`src/rtl/sprite_blitter.sv`:
```
// sprite_blitter: draws an 8-pixel-wide, n-row sprite into a 32-bit-per-pixel
// VRAM. Lit sprite pixels are XORed onto the screen. Every drawn pixel is a
// read-modify-write, and any erased pixel raises collision_out. Pixels past
// the right edge are clipped. Rows past the bottom edge end the draw early.
module sprite_blitter #(
  parameter int          SCREEN_W = 64,
  parameter int          SCREEN_H = 32,
  parameter logic [31:0] PIXEL_ON = 32'hFFFF_FFFF
) (
  input  logic        clk_in,
  input  logic        rst_in,
  input  logic        start_in,
  input  logic [7:0]  x_in,
  input  logic [7:0]  y_in,
  input  logic [3:0]  n_in,
  input  logic [11:0] addr_in,
  output logic [11:0] mem_addr_out,
  output logic        mem_rd_out,
  input  logic [7:0]  mem_data_in,
  output logic [10:0] vram_addr_out,
  output logic        vram_rd_out,
  input  logic [31:0] vram_rdata_in,
  output logic        vram_we_out,
  output logic [31:0] vram_wdata_out,
  output logic        busy_out,
  output logic        done_out,
  output logic        collision_out
);

  typedef enum logic [2:0] {
    S_IDLE,
    S_FETCH,
    S_FWAIT,
    S_PIXEL,
    S_PWAIT,
    S_PWRITE,
    S_DONE
  } state_t;

  state_t      state_reg;
  logic [7:0]  x0_reg;
  logic [7:0]  y0_reg;
  logic [3:0]  n_reg;
  logic [11:0] base_reg;
  logic [3:0]  row_reg;
  logic [2:0]  col_reg;
  logic [7:0]  row_byte_reg;

  // Per-column masks, indexed by column (column 0 = sprite MSB = leftmost).
  logic [7:0]  in_range_mask;
  logic [7:0]  fetched_mask;
  logic [7:0]  held_mask;

  logic [2:0]  col_next;
  logic [4:0]  row_inc;
  logic        row_last;
  logic        advance;
  logic [10:0] row_base;
  logic [10:0] addr_step;

  // Strobes and addresses are registered outputs. The FSM therefore decides
  // one state ahead whether the next column is drawn. The fetched-byte mask
  // is used when leaving FWAIT, and the held-byte mask when stepping columns.
  genvar gi;
  generate
    for (gi = 0; gi < 8; gi++) begin : g_col
      assign in_range_mask[gi] = ({1'b0, x0_reg} + 9'(gi)) < 9'(SCREEN_W);
      assign fetched_mask[gi]  = mem_data_in[7-gi] & in_range_mask[gi];
      assign held_mask[gi]     = row_byte_reg[7-gi] & in_range_mask[gi];
    end
  endgenerate

  assign col_next  = col_reg + 3'd1;
  assign row_inc   = {1'b0, row_reg} + 5'd1;
  assign row_last  = (row_inc == {1'b0, n_reg}) ||
                     ((9'(y0_reg) + 9'(row_inc)) >= 9'(SCREEN_H));
  // A column is finished either by a one-cycle skip in PIXEL or by its write.
  assign advance   = ((state_reg == S_PIXEL) && !vram_rd_out) ||
                     (state_reg == S_PWRITE);
  // The current row is always on screen, so the 11-bit product cannot alias.
  assign row_base  = (11'(y0_reg) + 11'(row_reg)) * 11'(SCREEN_W) + 11'(x0_reg);
  assign addr_step = row_base + 11'(col_next);

  // Drawing FSM: this block also produces all registered outputs.
  always_ff @(posedge clk_in or negedge rst_in) begin
    if (!rst_in) begin
      state_reg      <= S_IDLE;
      x0_reg         <= 8'd0;
      y0_reg         <= 8'd0;
      n_reg          <= 4'd0;
      base_reg       <= 12'd0;
      row_reg        <= 4'd0;
      col_reg        <= 3'd0;
      row_byte_reg   <= 8'd0;
      mem_addr_out   <= 12'd0;
      mem_rd_out     <= 1'b0;
      vram_addr_out  <= 11'd0;
      vram_rd_out    <= 1'b0;
      vram_we_out    <= 1'b0;
      vram_wdata_out <= 32'd0;
      busy_out       <= 1'b0;
      done_out       <= 1'b0;
      collision_out  <= 1'b0;
    end else begin
      mem_rd_out  <= 1'b0;
      vram_rd_out <= 1'b0;
      vram_we_out <= 1'b0;
      done_out    <= 1'b0;

      case (state_reg)
        S_IDLE: begin
          if (start_in) begin
            x0_reg        <= 8'(x_in % SCREEN_W);
            y0_reg        <= 8'(y_in % SCREEN_H);
            n_reg         <= n_in;
            base_reg      <= addr_in;
            row_reg       <= 4'd0;
            col_reg       <= 3'd0;
            collision_out <= 1'b0;
            busy_out      <= 1'b1;
            if (n_in == 4'd0) begin
              state_reg <= S_DONE;
              done_out  <= 1'b1;
            end else begin
              state_reg    <= S_FETCH;
              mem_rd_out   <= 1'b1;
              mem_addr_out <= addr_in;
            end
          end
        end

        S_FETCH: begin
          state_reg <= S_FWAIT;
        end

        S_FWAIT: begin
          row_byte_reg  <= mem_data_in;
          col_reg       <= 3'd0;
          state_reg     <= S_PIXEL;
          vram_rd_out   <= fetched_mask[0];
          vram_addr_out <= row_base;
        end

        S_PIXEL: begin
          if (vram_rd_out) begin
            state_reg <= S_PWAIT;
          end
        end

        S_PWAIT: begin
          state_reg   <= S_PWRITE;
          vram_we_out <= 1'b1;
          if (vram_rdata_in != 32'd0) begin
            vram_wdata_out <= 32'd0;
            collision_out  <= 1'b1;
          end else begin
            vram_wdata_out <= PIXEL_ON;
          end
        end

        S_PWRITE: begin
          // Column stepping is handled below, together with the PIXEL skip path.
        end

        S_DONE: begin
          state_reg <= S_IDLE;
          busy_out  <= 1'b0;
        end

        default: begin
          state_reg <= S_IDLE;
          busy_out  <= 1'b0;
        end
      endcase

      if (advance) begin
        if (col_reg != 3'd7) begin
          col_reg       <= col_next;
          state_reg     <= S_PIXEL;
          vram_rd_out   <= held_mask[col_next];
          vram_addr_out <= addr_step;
        end else begin
          row_reg <= row_inc[3:0];
          if (row_last) begin
            state_reg <= S_DONE;
            done_out  <= 1'b1;
          end else begin
            state_reg    <= S_FETCH;
            mem_rd_out   <= 1'b1;
            mem_addr_out <= base_reg + 12'(row_inc);
          end
        end
      end
    end
  end

endmodule

```
`config.mk`:
```
export PLATFORM = asap7
export DESIGN_NAME = sprite_blitter
export DESIGN_NICKNAME = d
export VERILOG_FILES = /design/src/rtl/sprite_blitter.sv
export SDC_FILE = /design/constraint.sdc
export NUM_CORES = 1
export LEC_CHECK = 0
export ABC_AREA = 1
export BUFFER_PORTS_ARGS = -buffer_cell BUFx2_ASAP7_75t_R
export CORE_UTILIZATION = 59
export CORNER = BC
export DETAILED_ROUTE_END_ITERATION = 16
export HOLD_SLACK_MARGIN = 8.0
export PLACE_DENSITY = 0.89
export SLEW_MARGIN = 20
export SYNTH_ARGS = -nofsm -noshare
export SYNTH_HDL_FRONTEND = slang
export SYNTH_SLANG_ARGS = --single-unit
```
`constraint.sdc`:
```
# times in ps, capacitances in fF
create_clock -name clk_in -period 537 [get_ports clk_in]
set_input_delay 0 -clock clk_in [delete_from_list [all_inputs] [get_ports clk_in]]
set_output_delay 0 -clock clk_in [all_outputs]
set_load 1 [all_outputs]
```
==> flow_summary.ini, run 1 <==
[run_status]
outcome = finished clean

[floorplan]
row_count = 39
io_pins = 136
coreArea_sq_um = 113
dieArea_sq_um = 164
start_util_pct = 60.8
die_x_um = 12.8
die_h_um = 12.8

[hold_path]
whs_path_depth = 6
worstHoldPathType = primary input to flop

[finish]
final_cell_area_sq_um = 92.4
layout_common_cells = BUFx2 (275), INVx1 (89), DFFASRHQNx1 (74), TIEHIx1 (74), AO21x1 (60)
nets = 917
final_layout_size_suffix_gt1_share_pct = 40.8
layout_commonest_cell = BUFx2
stdcell_count = 918
syn2layout_area_growth_pct = 34.4
fin_util_pct = 81.7
diodes = 0

[synthesis]
synth_cells = 525
syn_area_sq_um = 68.8
netlist.area_leader.share_pct = 40.8
synth.distinct_cells = 42
ys.warnings.count = 1
synth-seq-cells = 74
async_reset_ff_share_pct = 100
ys.flop_type = DFFASRHQNx1
avgSynthCellArea_sq_um = 0.131
yosysTopAreaCell = DFFASRHQNx1
synthTopCellsByArea = DFFASRHQNx1 (41%), AO21x1 (7.6%), NOR2x1 (5.9%)
synth_seq_area_share_pct = 40.8

[clocking]
cts_tree = built
cts_sinks = 74
worstSkewPairLatency_ps = 47
hold_buffers = 136
post_cts_resized = 0
cts_buffer_depth = 2
path_clk_slew_ps = 18
ctsRootBufferMaster = BUFx4
cts_setup_buffers = 0
cts_buffers = 9
ctsHtreeMaxLevel = 3

[detailed_routing]
first_pass_iters = 4
vias_per_cell = 6.43
drt_wl_total_um = 1670
drc = 0
antenna_left = 0
first_iter_violations = 131
wl_per_cell_um = 1.82
num_vias = 5902

[worst_setup_path]
cp.arrival_ps = 421
reg2reg_depth = 11
worstPathMaxFanout = 26
crit_type = flop to flop
startpoint_type = flop
endpoint_kind = flop
cp.required_ps = 572

[sta]
clock_skew_ps = 3.16
fin_crit_ps = 387
fin_crit_sh_pct = 72.0
finalHoldViolCount = 0
worst_slew_pin_slew_ps = 136
slew_headroom_pct = 57.6
setup_ws_ps = 150
rsz0062_at_grt = no
setup_viol = 0
setup-tns-final_ps = 0
slew_viol_final = 0
whs_ps = 10.2
fmax_mhz = 2590

[placed_design]
dp.cells = 759
hpwlAfterDp_um = 1110
place_area_sq_um = 80.0
gp_congestion = 0.568
port_buffers = 130
place_ws_ps = 175

[global_routing]
grt.overflow.total = 0
grt_pass1_wl_um = 2680
grt_max_degree = 75
track_usage_pct = 12.6
grt_pass1_vias = 5781

[run]
cap_violations = 0

[pwr]
peakVddDrop_uv = 6800
p_leak_nw = 46.8
finalPower_mw = 1.29
cellPowerDensity_nw_per_um2 = 13900
## layout make-up
class                   count  area, sq um
well taps                  78         2.27
multi-input cells         309         32.7
tie cells                  74         3.24
inverters                  92         4.08
clock buffers              14         1.39
flip-flops and latches     74         28.1
repair buffers            275         20.6
fillers                   478         20.7
clock inverters             2        0.146
## worst paths after layout
kind / start / endpoint / slack, ps
min in group asynchronous: rst_in / mem_addr_out[8] / 15
min: mem_data_in[0] / row_byte_reg[0] / 10
max: state_reg[2] / mem_addr_out[10] / 150
min reg2reg: vram_addr_out[6] / vram_addr_out[6] / 40
max reg2reg: state_reg[2] / mem_addr_out[10] / 150
max in group asynchronous: rst_in / vram_addr_out[10] / 488
## synth_stat cells, types with 2 or more instances
master and instances:
AND2x2 12, AND3x1 43, AO21x1 60, AO221x1 2
AO32x1 8, AOI21x1 15, AOI22x1 4, BUFx2 45
BUFx6f 2, DFFASRHQNx1 74, FAx1 7, INVx1 89
INVx2 2, MAJx2 2, NAND2x1 32, NAND2x2 2
NAND3x1 5, NOR2x1 46, NOR2x2 2, NOR3x1 2
OA211x2 2, OA21x2 7, OAI21x1 14, OAI22x1 4
OR4x1 8, OR5x1 4, XNOR2x2 6, XOR2x1 2
XOR2x2 11
## report_power, final
part           leakage, nW  internal [mW]  switching [mW]
Combinational         37.4          0.378           0.376
Sequential            8.30          0.327          0.0742
Clock                 1.11         0.0596          0.0719
## cells by family (layout without fill, tap and decap cells)
logic type / count (synthesis) / after routing / synth area share [%]
AND/OR/NAND/NOR: 160 / 160 / 22.0
buffers and inverters: 141 / 383 / 11.6
AO/OA/AOI/OAI: 121 / 121 / 18.6
flip-flops: 74 / 74 / 40.8
XOR/XNOR: 19 / 19 / 4.47
adder cells (fa/ha/maj): 9 / 9 / 2.46
other: 1 / 74 / 0.0636
## layer usage
| layer | GRT usage [%] | vias up | routed length (um) |
|---|---|---|---|
| M3 | 28.3 | 525 | 891 |
| M6 | 0 | 0 | 0 |
| M5 | 4.74 | 0 | 93 |
| M2 | 25.2 | 3049 | 495 |
| M7 | 0 | - | 0 |
| M4 | 2.96 | 121 | 193 |
| M1 | - | 2207 | - |
## critical path, stage by stage, from the launching register on
cell and delay (ps):
DFFASRHQNx1 55, INVx1 23, NOR2x1 13, BUFx3 26, AND2x2 53, INVx1 15
BUFx3 29, NOR2x1 53, AOI21x1 54, NAND2x1 17, OAI21x1 8, BUFx2 14
No activity file was read; power rests on OpenSTA's default activity.
==> inputs of run 2 (changes only) <==
CORE_UTILIZATION = 49   (was 59)
PLACE_DENSITY = 0.79   (was 0.89)
clock period = 350 ps   (was 537 ps; I/O delays follow)
==> run 2 against run 1 <==
Worst hold slack worse by 0.38 ps. Utilization decreased by 12 points. Register-to-register slack worse by 120 ps. Sequential power rose by 52%. Clock skew down 0.20 ps. Critical path type unchanged.
==> flow_summary.ini, run 2 (synthesis results as in run 1) <==
[sta]
slew_headroom_pct = 58.1
setup_viol = 0
clock_skew_ps = 2.96
fin_crit_sh_pct = 91.5
setup-tns-final_ps = 0
fmax_mhz = 3120
rsz0062_at_grt = no
fin_crit_ps = 320
worst_slew_pin_slew_ps = 134
slew_viol_final = 0
finalHoldViolCount = 0

[run]
cap_violations = 0

[finish]
fin_util_pct = 69.5
regArea_sq_um = 28.1
nets = 944
syn2layout_area_growth_pct = 38.1
fillers = 710
multi_input_area_sq_um = 32.7
layout_common_cells = BUFx2 (291), INVx1 (89), DFFASRHQNx1 (74), TIEHIx1 (74), AO21x1 (60)
layout_commonest_cell = BUFx2
diodes = 0
final_layout_size_suffix_gt1_share_pct = 42.7

[global_routing]
grt_max_degree = 75
track_usage_pct = 10.5
grt_pass1_wl_um = 2640
grt.overflow.total = 0
grt_pass1_vias = 5747

[worst_setup_path]
cp.required_ps = 385
cp_top_family = simple AND/OR/NAND/NOR gates
endpoint_kind = flop
cp-startpoint = col_reg[0]
r2r_start = col_reg[0]
worstPathMaxFanout = 8
max_stage_delay_ps = 65
crit_type = flop to flop
startpoint_type = flop
cp_slowest_cell = DFFASRHQNx1
cp.arrival_ps = 355
crit_chain = NOR2x1, NOR2x1, INVx1, FAx1, INVx1, FAx1, AND3x1, AND3x1, NAND3x1, NOR2x1, AO21x1, OA22x2
cpMostUsedCell = NOR2x1
worst-path-buf-inv = 2

[detailed_routing]
drt_wl_total_um = 1620
wl_per_cell_um = 1.70
drc = 0
antenna_left = 0
first_pass_iters = 4
vias_per_cell = 6.15
num_vias = 5859
first_iter_violations = 103

[clocking]
ctsRootBufferMaster = BUFx4
cts_tree = built
post_cts_resized = 0
worstSkewPairLatency_ps = 48
cts_setup_buffers = 0
ctsHtreeMaxLevel = 3
cts_buffers = 9
cts_sinks = 74
path_clk_slew_ps = 19
cts_buffer_depth = 2

[placed_design]
gp_congestion = 0.559
port_buffers = 130
hpwlAfterDp_um = 1110

[floorplan]
start_util_pct = 50.3
io_pins = 136
die_x_um = 13.8
row_count = 43
die_h_um = 13.8
dieArea_sq_um = 192
coreArea_sq_um = 137

[pwr]
finalPower_mw = 2.04
cellPowerDensity_nw_per_um2 = 21500
peakVddDrop_uv = 6850
p_leak_nw = 48.9

[hold_path]
hp-start = addr_in[4]
worstHoldPathType = primary input to flop

[run_status]
outcome = finished clean
[run 2: final timing paths]
path	endpoint	slack, ps	cells past startpoint
hold / removal	mem_addr_out[4]	10	7
hold reg to reg	vram_addr_out[4]	40	1
setup / recovery	vram_addr_out[10]	30	12
setup reg to reg	vram_addr_out[10]	30	12
min in group asynchronous	y0_reg[1]	11	6
max in group asynchronous	n_reg[2]	314	6
[run 2: layer usage]
metal | routed length (um) | up-vias | share of wire [%] | track usage [%]
M1 | - | 2258 | - | -
M2 | 510 | 3087 | 32 | 20.8
M3 | 852 | 406 | 53 | 23.3
M4 | 167 | 108 | 10 | 3.69
M5 | 88 | 0 | 5.4 | 3.33
M6 | 0 | 0 | 0 | 0
M7 | 0 | - | 0 | 0
[run 2: area by class of cell]
cell class                 instances  share of cell area (%)
tap                               86                    2.64
clock inverter                     5                   0.445
tie                               74                    3.41
clock buffer                      11                    1.46
sequential                        74                    29.5
timing repair buffer             302                    23.8
multi-input combinational        309                    34.4
inverter                          92                    4.30
[run 2: tightest hold or removal path, cell delays in order]
cell	delay, ps
BUFx2	10
BUFx2	12
BUFx2	12
BUFx2	13
AND3x1	12
NOR2x1	7
NAND2x1	6
[run 2: metrics by stage]
step | hold WS, ps | setup slack, ps | cells | cell area (sq um)
2_1_floorplan | -16.9 | 64.1 | 598 | 72.0
6_report | 9.87 | 29.7 | 953 | 95.0
5_1_grt | 8.14 | 21.1 | 953 | 95.0
4_1_cts | 8.14 | 33.7 | 943 | 93.8
3_5_place_dp | 15.2 | 37.2 | 774 | 80.8
3_3_place_gp | 15.1 | 42.6 | 774 | 80.8
[run 2: power by group]
group / internal, mW / switching [mW] / leakage (nW) / total [mW]
clock: 0.109 / 0.122 / 1.45 / 0.230
combinational: 0.618 / 0.585 / 39.1 / 1.20
sequential: 0.502 / 0.109 / 8.30 / 0.610
total: 1.23 / 0.816 / 48.9 / 2.04
[run 2: timing repair]
action / in CTS / in global routing
endpoints found under the setup margin: 0 / 0
hold buffers: 153 / 8
hold endpoints to repair: 61 / 78
